===== src/rtl/datamover_s2mm_framer.sv =====
// datamover_s2mm_framer
// Cuts a continuous 32-bit sample stream into fixed bursts of BURST_WORDS
// words for the DataMover S2MM write channel. For each burst it issues one
// command (address walking a ring of NUM_SLOTS slots from BASE_ADDR), then
// passes the burst data through with tlast on the final word. The status
// stream is always accepted and used to bound the number of outstanding
// commands and to count good and bad completions.
//
// Ports:
//   clk_in1, aresetn          clock, async active-low reset
//   enable                    start new bursts while high
//   s_axis_*                  sample input stream (tdata/tvalid/tready)
//   s_axis_s2mm_cmd_*         72-bit S2MM command stream
//   s_axis_s2mm_*             S2MM data stream (tdata/tkeep/tlast/tvalid/tready)
//   m_axis_s2mm_sts_*         8-bit S2MM status stream
//   burst_count               bursts completed with OKAY status
//   err_count                 bad statuses, saturating
//   outstanding               commands issued minus statuses received
module datamover_s2mm_framer #(
    parameter int unsigned BURST_WORDS     = 128,
    parameter logic [31:0] BASE_ADDR       = 32'hC000_0000,
    parameter int unsigned NUM_SLOTS       = 16,
    parameter int unsigned MAX_OUTSTANDING = 2
) (
    input  logic        clk_in1,
    input  logic        aresetn,
    input  logic        enable,
    input  logic [31:0] s_axis_tdata,
    input  logic        s_axis_tvalid,
    output logic        s_axis_tready,
    output logic [71:0] s_axis_s2mm_cmd_tdata,
    output logic        s_axis_s2mm_cmd_tvalid,
    input  logic        s_axis_s2mm_cmd_tready,
    output logic [31:0] s_axis_s2mm_tdata,
    output logic [3:0]  s_axis_s2mm_tkeep,
    output logic        s_axis_s2mm_tlast,
    output logic        s_axis_s2mm_tvalid,
    input  logic        s_axis_s2mm_tready,
    input  logic [7:0]  m_axis_s2mm_sts_tdata,
    input  logic        m_axis_s2mm_sts_tvalid,
    output logic        m_axis_s2mm_sts_tready,
    output logic [31:0] burst_count,
    output logic [15:0] err_count,
    output logic [3:0]  outstanding
);
    // BURST_WORDS >= 2, so CW >= 1 and word_cnt spans 0..BURST_WORDS-1.
    localparam int CW = $clog2(BURST_WORDS);
    localparam int SW = (NUM_SLOTS > 1) ? $clog2(NUM_SLOTS) : 1;
    localparam logic [CW-1:0] LAST_WORD  = CW'(BURST_WORDS - 1);
    localparam logic [SW-1:0] LAST_SLOT  = SW'(NUM_SLOTS - 1);
    localparam logic [31:0]   SLOT_BYTES = 32'(4 * BURST_WORDS);
    localparam logic [22:0]   BTT        = 23'(4 * BURST_WORDS);
    localparam logic [3:0]    MAX_OUT    = 4'(MAX_OUTSTANDING);

    typedef enum logic [1:0] {IDLE, CMD, DATA} state_t;

    state_t        state, state_next;
    logic [SW-1:0] slot;
    logic [3:0]    tag;
    logic [3:0]    exp_tag;
    logic [CW-1:0] word_cnt;
    logic          in_data, last_word;
    logic          start, cmd_hs, data_hs, sts_hs, sts_err;
    logic [31:0]   saddr;

    // Gate on registered outstanding so status never reaches cmd_tvalid
    // combinationally.
    assign start     = enable && (outstanding < MAX_OUT);
    assign cmd_hs    = s_axis_s2mm_cmd_tvalid && s_axis_s2mm_cmd_tready;
    assign data_hs   = s_axis_s2mm_tvalid && s_axis_s2mm_tready;
    assign sts_hs    = m_axis_s2mm_sts_tvalid && m_axis_s2mm_sts_tready;
    assign last_word = (word_cnt == LAST_WORD);
    assign saddr     = BASE_ADDR + 32'(slot) * SLOT_BYTES;

    assign sts_err = !m_axis_s2mm_sts_tdata[7] || (m_axis_s2mm_sts_tdata[6:4] != 3'b000) ||
                     (m_axis_s2mm_sts_tdata[3:0] != exp_tag) || (outstanding == 4'd0);

    // State register
    always_ff @(posedge clk_in1 or negedge aresetn) begin
        if (!aresetn) state <= IDLE;
        else          state <= state_next;
    end

    // Next-state logic
    always_comb begin
        state_next = state;
        case (state)
            IDLE:    if (start) state_next = CMD;
            CMD:     if (cmd_hs) state_next = DATA;
            DATA:    if (data_hs && last_word) state_next = IDLE;
            default: state_next = IDLE;
        endcase
    end

    // Outputs: zero-latency data pass-through while in DATA only
    always_comb begin
        in_data            = (state == DATA);
        s_axis_s2mm_tvalid = in_data && s_axis_tvalid;
        s_axis_tready      = in_data && s_axis_s2mm_tready;
        s_axis_s2mm_tlast  = in_data && last_word;
        s_axis_s2mm_tdata  = s_axis_tdata;
        s_axis_s2mm_tkeep  = 4'hF;
    end

    // Command is latched on the IDLE->CMD transition and held until accepted.
    always_ff @(posedge clk_in1 or negedge aresetn) begin
        if (!aresetn) begin
            s_axis_s2mm_cmd_tdata  <= '0;
            s_axis_s2mm_cmd_tvalid <= 1'b0;
        end else if (state == IDLE && start) begin
            s_axis_s2mm_cmd_tdata  <= {4'h0, tag, saddr, 1'b0, 1'b1, 6'h00, 1'b1, BTT};
            s_axis_s2mm_cmd_tvalid <= 1'b1;
        end else if (cmd_hs) begin
            s_axis_s2mm_cmd_tvalid <= 1'b0;
        end
    end

    always_ff @(posedge clk_in1 or negedge aresetn) begin
        if (!aresetn) begin
            slot <= '0;
            tag  <= 4'd0;
        end else if (cmd_hs) begin
            slot <= (slot == LAST_SLOT) ? '0 : slot + 1'b1;
            tag  <= tag + 4'd1;
        end
    end

    always_ff @(posedge clk_in1 or negedge aresetn) begin
        if (!aresetn)     word_cnt <= '0;
        else if (data_hs) word_cnt <= last_word ? '0 : word_cnt + 1'b1;
    end

    // Status side
    always_ff @(posedge clk_in1 or negedge aresetn) begin
        if (!aresetn) begin
            m_axis_s2mm_sts_tready <= 1'b0;
            exp_tag                <= 4'd0;
            burst_count            <= '0;
            err_count              <= '0;
        end else begin
            m_axis_s2mm_sts_tready <= 1'b1;
            if (sts_hs) begin
                exp_tag <= exp_tag + 4'd1;
                if (sts_err) begin
                    if (err_count != 16'hFFFF) err_count <= err_count + 16'd1;
                end else begin
                    burst_count <= burst_count + 32'd1;
                end
            end
        end
    end

    // A status with nothing outstanding must not underflow the counter.
    always_ff @(posedge clk_in1 or negedge aresetn) begin
        if (!aresetn) begin
            outstanding <= 4'd0;
        end else begin
            case ({cmd_hs, sts_hs && (outstanding != 4'd0)})
                2'b10:   outstanding <= outstanding + 4'd1;
                2'b01:   outstanding <= outstanding - 4'd1;
                default: outstanding <= outstanding;
            endcase
        end
    end
endmodule


===== config.mk =====
export PLATFORM = asap7
export DESIGN_NAME = datamover_s2mm_framer
export DESIGN_NICKNAME = d
export VERILOG_FILES = /design/src/rtl/datamover_s2mm_framer.sv
export SDC_FILE = /design/constraint.sdc
export NUM_CORES = 1
export LEC_CHECK = 0
export BUFFER_PORTS_ARGS = -buffer_cell BUFx2_ASAP7_75t_R
export CORE_ASPECT_RATIO = 1.1
export CORE_UTILIZATION = 35
export CORNER = WC
export DETAILED_ROUTE_END_ITERATION = 8
export SETUP_SLACK_MARGIN = 30.0
export SLEW_MARGIN = 20
export SYNTH_ARGS = -nofsm -noshare
export SYNTH_HDL_FRONTEND = slang
export SYNTH_SLANG_ARGS = --single-unit

===== constraint.sdc =====
# times in ps, capacitances in fF
create_clock -name clk_in1 -period 1100 [get_ports clk_in1]
set_input_delay 330 -clock clk_in1 [delete_from_list [all_inputs] [get_ports clk_in1]]
set_output_delay 330 -clock clk_in1 [all_outputs]
set_load 2 [all_outputs]

# Yosys cells after proc, flatten, opt, wreduce, memory -nomap -nowiden
# Index checks and enable logic that the tools add are counted.
[classes]
n_addsub = 9
multipliers = 0
div_mod_pow = 0
magnitude_cmp = 1
n_eq_ne = 11
n_shift = 0
mux = 9
bitwise_logic = 1
reduce_logical = 23
[op_table]
columns = ["cell", "count"]
rows = [
  ["31-bit by 14-bit adder with 32-bit output (first input constant)", 1],
  ["32-bit by 1-bit adder with 32-bit output (second input constant)", 1],
  ["16-bit by 1-bit adder with 16-bit output (second input constant)", 1],
  ["4-bit by 1-bit adder with 4-bit output (second input constant)", 4],
  ["16-bit inequality test (second input constant)", 1],
  ["1-bit logical AND", 10],
  ["4-bit one-hot mux with 2 select lines", 1],
  ["7-bit by 1-bit adder with 7-bit output (second input constant)", 1],
  ["7-bit == test (second input constant)", 1],
  ["7-bit 2-to-1 mux", 1],
  ["2-bit 2-to-1 mux", 3],
  ["2-bit one-hot mux with 3 select lines", 1],
  ["3-bit AND reduction", 2],
  ["2-bit by 1-bit == test with 1-bit output (second input constant)", 2],
  ["2-bit == test (second input constant)", 2],
  ["4-bit == test (second input constant)", 1],
  ["4-bit zero test", 1],
  ["4-bit by 2-bit less-than comparator with 1-bit output (second input constant)", 1],
  ["4-bit 2-to-1 mux", 1],
  ["2-bit inequality test (second input constant)", 2],
  ["4-bit inequality test", 1],
  ["2-bit nonzero test", 2],
  ["4-bit nonzero test", 1],
  ["4-bit by 1-bit subtractor with 4-bit output (second input constant)", 1],
  ["8 further kinds", 11],
]
[word_totals]
regBits = 114
latchBits = 0
ram_bits = 0
romBits = 0
output_inout_bits = 165
n_memories = 0

# Longest topological paths before layout
# Gate-level depths: netlist of the first run.
[depth]
ltp_word = 6
ltp_mapped = 7

# Worst setup path after synthesis of the first run
# No wires, ideal clock.
[synth_timing]
kind = "input port to flip-flop"
startpoint = "input port m_axis_s2mm_sts_tdata[3]"
endpoint = "register burst_count[26]"
arrival_time_ps = 679.2
required_time_ps = 1065.7
setup_slack_ps = 386.5
path_stages = 6
cell_sequence = "XNOR2x2 -> OR3x1 -> OR5x1 -> BUFx3 -> OR4x1 -> XNOR2x2"
[synth_between]
elab_chain_cells = 5
[synth_lines]
columns = ["element", "line", "source"]
rows = [
  ["start: declaration", "39", "input logic [7:0] m_axis_s2mm_sts_tdata,"],
  ["4-bit inequality test", "76", "(m_axis_s2mm_sts_tdata[3:0] != exp_tag) || (outstanding == 4'd0);"],
  ["1-bit logical OR", "75", "assign sts_err = !m_axis_s2mm_sts_tdata[7] || (m_axis_s2mm_sts_tdata[6:4] != 3'b000) ||"],
  ["1-bit logical OR", "76", ""],
  ["1-bit inverter (no line)", "-", ""],
  ["2-bit AND reduction (no line)", "-", ""],
  ["end signal: assignment", "147", "burst_count <= burst_count + 32'd1;"],
  ["end: declaration", "42", "output logic [31:0] burst_count,"],
]
# No other way between the ends.
# A chain may end at the register's enable or synchronous reset.

# Worst setup path after layout of the first run
[layout_timing]
startpoint = "register word_cnt[0]"
endpoint = "output port s_axis_s2mm_tlast"
[layout_between]
elab_chain_cells = 2
[layout_lines]
columns = ["element", "line", "source"]
rows = [
  ["start: declaration", "61", "logic [CW-1:0] word_cnt;"],
  ["start signal: assignment", "130", "else if (data_hs) word_cnt <= last_word ? '0 : word_cnt + 1'b1;"],
  ["7-bit == test", "72", "assign last_word = (word_cnt == LAST_WORD);"],
  ["1-bit logical AND", "100", "s_axis_s2mm_tlast = in_data && last_word;"],
  ["end: declaration", "36", "output logic s_axis_s2mm_tlast,"],
]
# No other way between the ends.

==> flow_metrics.py, run 1 <==
metrics = {
    "worst_setup_path": {
        "critPathArrivalTime_ps": 452,
        "critPathCaptureType": "output pin",
        "critPathSlowestCell": "DFFASRHQNx1",
        "regToRegSetupSlack_ps": 492,
        "crit_chain": "OR3x1, OR4x1, OR4x1, INVx1, BUFx2",
        "worstPathRequired_ps": 770,
        "path_class": "flip-flop to output pin",
        "r2r_cells": 7,
        "crit_top_cell": "OR4x1",
        "critPathLaunchType": "flip-flop",
        "critPathMaxFanout": 4,
        "timing.rr.end": "burst_count[24]",
        "r2r-start": "burst_count[1]",
        "startpoint": "word_cnt[0]",
        "crit_end": "s_axis_s2mm_tlast",
        "max_stage_delay_ps": 118,
    },
    "clock_network": {
        "htree_levels": 3,
        "cts_tree": "built",
        "clock_path_buffers": 2,
        "post_cts_resized": 0,
        "postCtsSetupRepairBufs": 0,
        "cts_sinks": 84,
        "cts-buffers-inserted": 9,
        "clock_latency_ps": 95,
        "cts-root-buf": "BUFx4",
        "clkTransAtPathRegs_ps": 36,
        "cts_hold_buf": 0,
    },
    "final_layout": {
        "fillerInstances": 1008,
        "final_nets": 670,
        "antennaDiodeCount": 0,
        "drive_above_1_share": 0.3120,
        "final_core_util": 0.4102,
        "final_common_cell": "TIEHIx1",
        "area_delta_synth_final_pct": 14.29,
        "final_cell_mix": "89 x TIEHIx1, 86 x BUFx2, 84 x DFFASRHQNx1",
    },
    "synth": {
        "synth_cell_types": 27,
        "ys_seq_area_frac": 0.4686,
        "yosysWarnings": 1,
        "avgSynthCellArea_um2": 0.1410,
        "syn_area_um2": 67.96,
        "yosys_register_bits": 84,
        "syn_inst": 482,
    },
    "floorplanning": {
        "die_area_um2": 253.9,
        "die_width_um": 15.29,
        "row_count": 53,
        "fp.dieH_um": 16.61,
        "coreArea_um2": 189.3,
        "ios": 212,
        "initial_utilization": 0.3590,
    },
    "power": {
        "p_leak_uw": 0.7261,
        "total_power_uw": 224.1,
        "power_density_nw_per_um2": 2885,
        "ir_worst_vdd_mv": 0.6643,
    },
    "timing": {
        "fin_tns_setup_ps": 0,
        "hold_violations": 0,
        "finalSetupViolations": 0,
        "fin_hold_ws_ps": 91.56,
        "rsz0062_at_grt": "no",
        "finalCritPeriodShare": 0.7107,
        "worst_slack_ps": 318.3,
        "worst_slew_pin_slew_ps": 207.1,
        "maxSlewHeadroom": 0.3529,
        "fin_skew_ps": 6.144,
        "report.final.slew_viol_count": 0,
        "max_freq_mhz": 1279,
        "post-route-min-period_ps": 781.7,
    },
    "drt": {
        "via_count": 4285,
        "first_pass_iters": 3,
        "ant_nets": 0,
        "drcViolationCount": 0,
        "wire_per_inst_um": 1.672,
        "drt-initial-drc-count": 91,
        "drt-total-wl_um": 1222,
        "via_per_inst": 5.862,
    },
    "grt": {
        "grt_overflow": 0,
        "grt_max_degree": 58,
        "grt_usage": 0.05942,
        "first_global_vias": 4208,
        "grt_pass1_wl_um": 1961,
    },
    "job": {
        "max_cap_violations": 0,
    },
    "place": {
        "gp_congestion": 0.5533,
        "pre_cts_slack_ps": 274.1,
        "io_buffers": 84,
        "dpl.hpwl_um": 953.6,
    },
    "min_path": {
        "hp-class": "flip-flop to flip-flop",
    },
    "status": {
        "status": "finished clean",
    },
}
-- stage by stage --
stage	std cells	area (µm²)
after global routing	731	77.67
after detailed placement	715	76.05
after global placement	715	76.05
final	731	77.67
after floorplan	628	74.34
after CTS	729	77.43
-- worst max-delay path, delay by kind of cell (launching register included) --
| family | cells | cell delay (ps) |
|---|---|---|
| and+or+nand+nor | 3 | 195 |
| DFF | 1 | 118 |
| buffers and inverters | 2 | 46 |
-- worst min-delay path by stage --
stage          depth (start not counted)             to  slack (ps)           from
2_1_floorplan                          1  err_count[14]          86  err_count[14]
3_3_place_gp                           1  err_count[14]          91  err_count[14]
3_5_place_dp                           1  err_count[14]          93  err_count[14]
4_1_cts                                1  err_count[14]          93  err_count[14]
5_1_grt                                1  err_count[14]          96  err_count[14]
6_report                               1  err_count[15]          92  err_count[15]
-- sequential cells by signal, indices dropped and copies added (netlist names) --
register                count
m_axis_s2mm_sts_tready      1
s_axis_s2mm_cmd_tvalid      1
s_axis_s2mm_cmd_tdata       9
outstanding                 4
burst_count                32
err_count                  16
tag                         4
word_cnt                    7
state                       2
exp_tag                     4
slot                        4
-- kinds of logic (layout without fill, tap and decap cells) --
kind of cell,count (synthesis),count (layout),share of synthesized area
AO/OA/AOI/OAI,34,34,0.05471
AND/OR/NAND/NOR,122,122,0.1680
adder cells (fa/ha/maj),1,1,0.003004
XOR/XNOR,61,61,0.1448
flip-flops,84,84,0.4686
other,2,148,0.001287
buffers and inverters,178,175,0.1596
-- Yosys cell counts --
cell type    instances  area share
BUFx2              102        0.11
DFFASRHQNx1         84        0.47
INVx1               74       0.048
XNOR2x2             41       0.097
OR3x1               32       0.041
OR4x1               21       0.032
XOR2x2              16       0.038
AND2x2              13       0.017
OA21x2              13       0.020
NAND2x1             12       0.015
OAI21x1             11       0.019
NOR2x1              10       0.013
OR2x2               10       0.013
OR5x1                9       0.015
AND4x1               8       0.012
AND3x1               5      0.0064
AO21x1               4      0.0051
XNOR2x1              4       0.010
AND5x1               2      0.0034
AO32x1               2      0.0034
AOI21x1              2      0.0034
BUFx3                2      0.0026
FAx1                 1      0.0030
OA22x2               1      0.0021
OAI22x1              1      0.0021
TIEHIx1              1     0.00064
TIELOx1              1     0.00064
-- area by class of cell --
class / instances / area (µm²) / area share
Sequential cell: 84 / 31.84 / 0.4100
Multi-Input combinational cell: 218 / 25.18 / 0.3242
Tie cell: 148 / 6.474 / 0.08335
Timing Repair Buffer: 87 / 6.459 / 0.08316
Inverter: 74 / 3.237 / 0.04167
Tap cell: 106 / 3.091 / 0.03980
Clock buffer: 12 / 1.239 / 0.01596
Clock inverter: 2 / 0.1458 / 0.001877
-- power by group --
part	switching [µW]	internal [µW]	total (µW)
clock network	22.5	15.9	38.4
logic	38.1	42.5	81.1
registers	17.1	87.3	105
-- per-layer routing --
metal  vias to the layer above  track usage  wire length (µm)
M7                           -            0                 0
M6                           0     0.001268                 0
M5                          10      0.03058                81
M4                         148      0.03079               158
M3                         268       0.1127               559
M2                        2298       0.1196               421
M1                        1561            -                 -
(Power assumes the default switching activity.)
==> run 2: changes to the inputs <==
- ABC_AREA: not set -> 1
- clock period: 1100 -> 691 ps (I/O delays scaled with it)
==> run 2 against run 1 <==
Compared with the run above: sequential share of layout area down 6.3 points; synthesized area up 19%; final cell count up 18%; largest cell class is now multi-input combinational cells.
==> flow_metrics.py, run 2 <==
metrics = {
    "clock_network": {
        "clkTransAtPathRegs_ps": 42,
        "cts-root-buf": "BUFx4",
        "cts_hold_buf": 0,
        "cts_tree": "built",
        "cts_sinks": 84,
        "postCtsSetupRepairBufs": 0,
        "cts-buffers-inserted": 9,
        "htree_levels": 3,
        "clock_latency_ps": 97,
        "post_cts_resized": 0,
        "clock_path_buffers": 2,
    },
    "final_layout": {
        "drive_above_1_share": 0.3231,
        "final_nets": 792,
        "regMostFlops": "burst_count",
        "final_common_cell": "TIEHIx1",
        "area_delta_synth_final_pct": 13.06,
        "final_core_util": 0.4049,
        "fin_area_um2": 91.77,
        "reg.largest.list": "burst_count: 32 flops, err_count: 16 flops, s_axis_s2mm_cmd_tdata: 9 flops",
        "largest_register_ffs": 32,
        "final_cell_mix": "89 x TIEHIx1, 86 x BUFx2, 84 x INVx1, 84 x DFFASRHQNx1, 61 x NAND2x1",
        "antennaDiodeCount": 0,
    },
    "synth": {
        "avgSynthCellArea_um2": 0.1348,
        "yosysWarnings": 1,
        "syn_inst": 602,
        "synth_ff_type": "DFFASRHQNx1",
        "syn_area_um2": 81.17,
        "synth.largest_area_cell": "DFFASRHQNx1",
        "yosys_register_bits": 84,
        "synth_most_common_cell": "BUFx2",
        "async_flop_share": 1.000,
        "synth_area_leaders": "DFFASRHQNx1 39%, XOR2x2 11%, BUFx2 9.1%",
        "ys_seq_area_frac": 0.3923,
        "ys_top_cells_by_count": "101 x BUFx2, 84 x DFFASRHQNx1, 84 x INVx1, 61 x NAND2x1, 58 x XOR2x2",
        "yosysTopAreaCellShare": 0.3923,
        "synth_cell_types": 36,
    },
    "worst_setup_path": {
        "worstPathRequired_ps": 484,
        "critPathArrivalTime_ps": 396,
        "critPathBufInv": 1,
        "path_class": "flip-flop to output pin",
        "r2r_cells": 10,
        "critPathCaptureType": "output pin",
        "timing.rr.end": "err_count[3]",
        "max_stage_delay_ps": 108,
        "cp_top_family": "simple AND/OR/NAND/NOR gates",
        "critPathMaxFanout": 3,
        "regToRegSetupSlack_ps": 159,
        "critPathLaunchType": "flip-flop",
        "crit_chain": "NOR2x1, AND2x2, AND4x1, AND3x1, BUFx2",
        "critPathSlowestCell": "DFFASRHQNx1",
        "r2r-start": "err_count[0]",
    },
    "timing": {
        "hold_violations": 0,
        "post-route-min-period_ps": 602.9,
        "rsz0062_at_grt": "no",
        "worst_slew_pin_slew_ps": 220.1,
        "finalSetupViolations": 0,
        "maxSlewHeadroom": 0.3121,
        "fin_hold_ws_ps": 103.2,
        "fin_skew_ps": 6.659,
        "finalCritPeriodShare": 0.8725,
        "max_freq_mhz": 1659,
        "fin_tns_setup_ps": 0,
        "report.final.slew_viol_count": 0,
    },
    "floorplanning": {
        "die_width_um": 16.52,
        "row_count": 58,
        "initial_utilization": 0.3581,
        "fp.dieH_um": 17.97,
        "coreArea_um2": 226.6,
        "ios": 212,
        "die_area_um2": 296.9,
    },
    "min_path": {
        "hold_end": "err_count[14]",
        "hp-class": "flip-flop to flip-flop",
        "min-delay-start": "err_count[14]",
        "whs_path_depth": 1,
    },
    "power": {
        "total_power_uw": 342.0,
        "p_leak_uw": 0.9350,
        "ir_worst_vdd_mv": 1.274,
        "power_density_nw_per_um2": 3727,
    },
    "drt": {
        "first_pass_iters": 3,
        "ant_nets": 0,
        "via_per_inst": 5.523,
        "via_count": 4777,
        "drt-total-wl_um": 1345,
        "drcViolationCount": 0,
        "wire_per_inst_um": 1.555,
        "drt-initial-drc-count": 77,
    },
    "job": {
        "max_cap_violations": 0,
    },
    "place": {
        "placed_area_um2": 89.51,
        "dpl.hpwl_um": 1047,
        "io_buffers": 84,
        "gp_congestion": 0.5407,
    },
    "grt": {
        "grt_usage": 0.05636,
        "first_global_vias": 4665,
        "grt_pass1_wl_um": 2158,
        "grt_overflow": 0,
        "grt_max_degree": 53,
    },
    "status": {
        "status": "finished clean",
    },
}
run 2: layout make-up:
class                      count  area [µm²]
clock buffer                   9      0.9185
clock inverter                 7       1.137
fill                        1231       134.9
inverter                      99       4.680
multi-input combinational    311       36.46
sequential                    84       31.84
tap                          116       3.383
tie                          148       6.474
timing repair buffer          91       6.867
run 2: cells by family (layout without fill, tap and decap cells):
group,after synthesis,after routing,synth area share
buf+inv,205,206,0.1574
other cells,2,148,0.001078
compound gates,43,43,0.05461
xor+xnor,62,62,0.1225
flops,84,84,0.3923
fa+ha+maj,1,1,0.002515
simple gates,205,205,0.2696
run 2: layer usage:
| layer | global-route usage | wire length (µm) | vias to the layer above | part of all wire |
|---|---|---|---|---|
| M4 | 0.02633 | 133 | 148 | 0.099 |
| M2 | 0.1215 | 513 | 2572 | 0.38 |
| M7 | 0 | 0 | - | 0 |
| M5 | 0.02337 | 77 | 6 | 0.057 |
| M6 | 0.0008580 | 0 | 0 | 0 |
| M3 | 0.1069 | 620 | 212 | 0.46 |
| M1 | - | - | 1839 | - |
run 2: worst max path at each step:
stage	from	end	slack, ps	cells past startpoint
3_3_place_gp	m_axis_s2mm_sts_tdata[2]	burst_count[2]	80	9
6_report	word_cnt[1]	s_axis_s2mm_tlast	88	5
4_1_cts	word_cnt[1]	s_axis_s2mm_tlast	79	5
2_1_floorplan	s_axis_s2mm_cmd_tready	outstanding[2]	120	10
3_5_place_dp	m_axis_s2mm_sts_tdata[2]	burst_count[2]	78	9
5_1_grt	word_cnt[1]	s_axis_s2mm_tlast	60	5
run 2: worst register-to-register path, delay by kind of cell (launching register included):
kind | cells | stage delay [ps]
flip-flops | 1 | 130
buffers and inverters | 2 | 95
AO/OA/AOI/OAI | 1 | 103
AND/OR/NAND/NOR | 7 | 184
run 2: through the flow:
stage          std cells  setup slack [ps]
2_1_floorplan        748             119.8
3_3_place_gp         847             79.51
3_5_place_dp         847             77.70
4_1_cts              863             79.48
5_1_grt              865             59.71
6_report             865             88.10
run 2: where the power goes:
| group | internal (µW) | switching [µW] |
|---|---|---|
| combinational | 65.4 | 64.8 |
| clock | 23.8 | 45.2 |
| sequential | 123 | 19.1 |
==> run 3: changes to the inputs <==
- PLACE_DENSITY_LB_ADDON: not set -> 0.12
==> run 3 against run 2 <==
Compared with the run above: count of clock-buffer cells in the layout rose by 6; global-route usage rose by 0.36 points; combinational power barely moved; die area did not move; final cell count fell by 0.12%; sequential share of layout area rose by 0.12 points; clock power rose by 4.8%; wire length rose by 5.2%.
==> flow_metrics.py, run 3 (same netlist as run 2, synthesis figures left out) <==
metrics = {
    "status": {
        "status": "finished clean",
    },
    "place": {
        "io_buffers": 84,
        "dpl.hpwl_um": 1119,
        "gp_congestion": 0.5177,
        "pre_cts_slack_ps": 71.00,
    },
    "timing": {
        "report.final.slew_viol_count": 0,
        "maxSlewHeadroom": 0.2824,
        "post-route-min-period_ps": 603.1,
        "worst_slew_pin_slew_ps": 229.6,
        "rsz0062_at_grt": "no",
        "fin_skew_ps": 6.737,
        "max_freq_mhz": 1658,
        "finalCritPeriodShare": 0.8729,
        "fin_tns_setup_ps": 0,
        "finalSetupViolations": 0,
        "worst_slack_ps": 87.86,
        "hold_violations": 0,
    },
    "worst_setup_path": {
        "r2r_cells": 10,
        "timing.rr.end": "err_count[4]",
        "worstPathRequired_ps": 484,
        "r2r-start": "err_count[0]",
        "critPathLaunchType": "flip-flop",
        "path_class": "flip-flop to output pin",
        "critPathArrivalTime_ps": 396,
        "critPathCaptureType": "output pin",
        "startpoint": "word_cnt[1]",
        "critPathMaxFanout": 3,
        "regToRegSetupSlack_ps": 159,
    },
    "final_layout": {
        "largest_register_ffs": 32,
        "reg.largest.list": "burst_count: 32 flops, err_count: 16 flops, s_axis_s2mm_cmd_tdata: 9 flops",
        "final_nets": 792,
        "regArea_um2": 31.84,
        "fillerInstances": 1179,
        "antennaDiodeCount": 0,
        "final_cell_mix": "89 x TIEHIx1, 88 x BUFx2, 84 x INVx1, 84 x DFFASRHQNx1, 61 x NAND2x1",
        "regMostFlops": "burst_count",
        "drive_above_1_share": 0.3222,
        "final_common_cell": "TIEHIx1",
        "multi_input_area_um2": 36.46,
        "area_delta_synth_final_pct": 12.66,
    },
    "power": {
        "p_leak_uw": 0.9383,
        "power_density_nw_per_um2": 3794,
        "p_comb_frac": 0.381,
        "power_switching_uw": 121.8,
        "ir_worst_vdd_mv": 1.083,
        "p_int_uw": 224.3,
        "swShare": 0.3510,
        "pwr-share-clk": 0.208,
        "pwr-share-seq": 0.410,
    },
    "clock_network": {
        "cts-buffers-inserted": 9,
        "clock_path_buffers": 2,
        "cts_hold_buf": 0,
        "post_cts_resized": 0,
        "postCtsSetupRepairBufs": 0,
        "clock_latency_ps": 93,
        "htree_levels": 3,
        "cts_sinks": 84,
        "clkTransAtPathRegs_ps": 38,
        "cts-root-buf": "BUFx4",
        "cts_tree": "built",
    },
    "floorplanning": {
        "coreArea_um2": 226.6,
        "fp.dieH_um": 17.97,
        "die_area_um2": 296.9,
        "die_width_um": 16.52,
        "ios": 212,
        "row_count": 58,
        "initial_utilization": 0.3581,
    },
    "drt": {
        "first_pass_iters": 3,
        "wire_per_inst_um": 1.638,
        "drt-total-wl_um": 1415,
        "via_per_inst": 5.535,
        "drt-initial-drc-count": 31,
        "ant_nets": 0,
        "via_count": 4782,
        "drcViolationCount": 0,
    },
    "grt": {
        "grt_overflow": 0,
        "grt_max_degree": 59,
        "grt_pass1_wl_um": 2288,
        "grt_usage": 0.06000,
        "first_global_vias": 4853,
    },
    "job": {
        "max_cap_violations": 0,
    },
    "min_path": {
        "whs_path_depth": 1,
        "hp-class": "flip-flop to flip-flop",
        "hold_end": "err_count[14]",
        "min-delay-start": "err_count[14]",
    },
}
## run 3: metal layers
| metal | vias up | GRT usage | share of wire | routed length, µm |
|---|---|---|---|---|
| M7 | - | 0 | 0 | 0 |
| M6 | 0 | 0.002360 | 0.0021 | 3 |
| M5 | 18 | 0.03062 | 0.073 | 103 |
| M4 | 154 | 0.02039 | 0.077 | 109 |
| M3 | 237 | 0.1186 | 0.48 | 675 |
| M2 | 2536 | 0.1245 | 0.37 | 523 |
| M1 | 1837 | - | - | - |
## run 3: area by class of cell
| cell class | instances | share of cell area |
|---|---|---|
| inverter | 99 | 0.05118 |
| clock buffer | 15 | 0.01913 |
| multi-input combinational | 311 | 0.3988 |
| tap | 116 | 0.03699 |
| sequential | 84 | 0.3482 |
| timing repair buffer | 91 | 0.07494 |
| tie | 148 | 0.07079 |
## run 3: per-stage QoR
step                      area, µm²    util  instances  total power [µW]  hold slack (ps)
final                         91.45  0.4035        864             347.0            102.2
after detailed placement      89.70  0.3958        849             278.8            103.9
after CTS                     91.45  0.4035        864             351.0            103.7
after global routing          91.45  0.4035        864             361.9            107.9
after floorplan               87.55       -        748             259.7            96.23
after global placement        89.46  0.3948        847             277.7            101.9
## run 3: worst max-delay path, stage by stage, from the launching register on
cell,delay (ps)
DFFASRHQNx1,107
NOR2x1,26
AND2x2,38
AND4x1,55
AND3x1,43
BUFx2,33
## run 3: power groups by stage
stage | clock [µW] | combinational, µW | sequential (µW)
2_1_floorplan | 0 | 117 | 143
3_3_place_gp | 0 | 132 | 145
3_5_place_dp | 0 | 133 | 146
4_1_cts | 74.4 | 134 | 143
5_1_grt | 77.5 | 140 | 144
6_report | 72.3 | 132 | 142
## run 3: worst max-delay path by stage
stage                        end  slack [ps]  cells after the start
2_1_floorplan     outstanding[2]         120                     10
5_1_grt        s_axis_s2mm_tlast          70                      5
3_3_place_gp     burst_count[21]          75                      8
3_5_place_dp     burst_count[21]          71                      8
6_report       s_axis_s2mm_tlast          88                      5
4_1_cts        s_axis_s2mm_tlast          83                      5
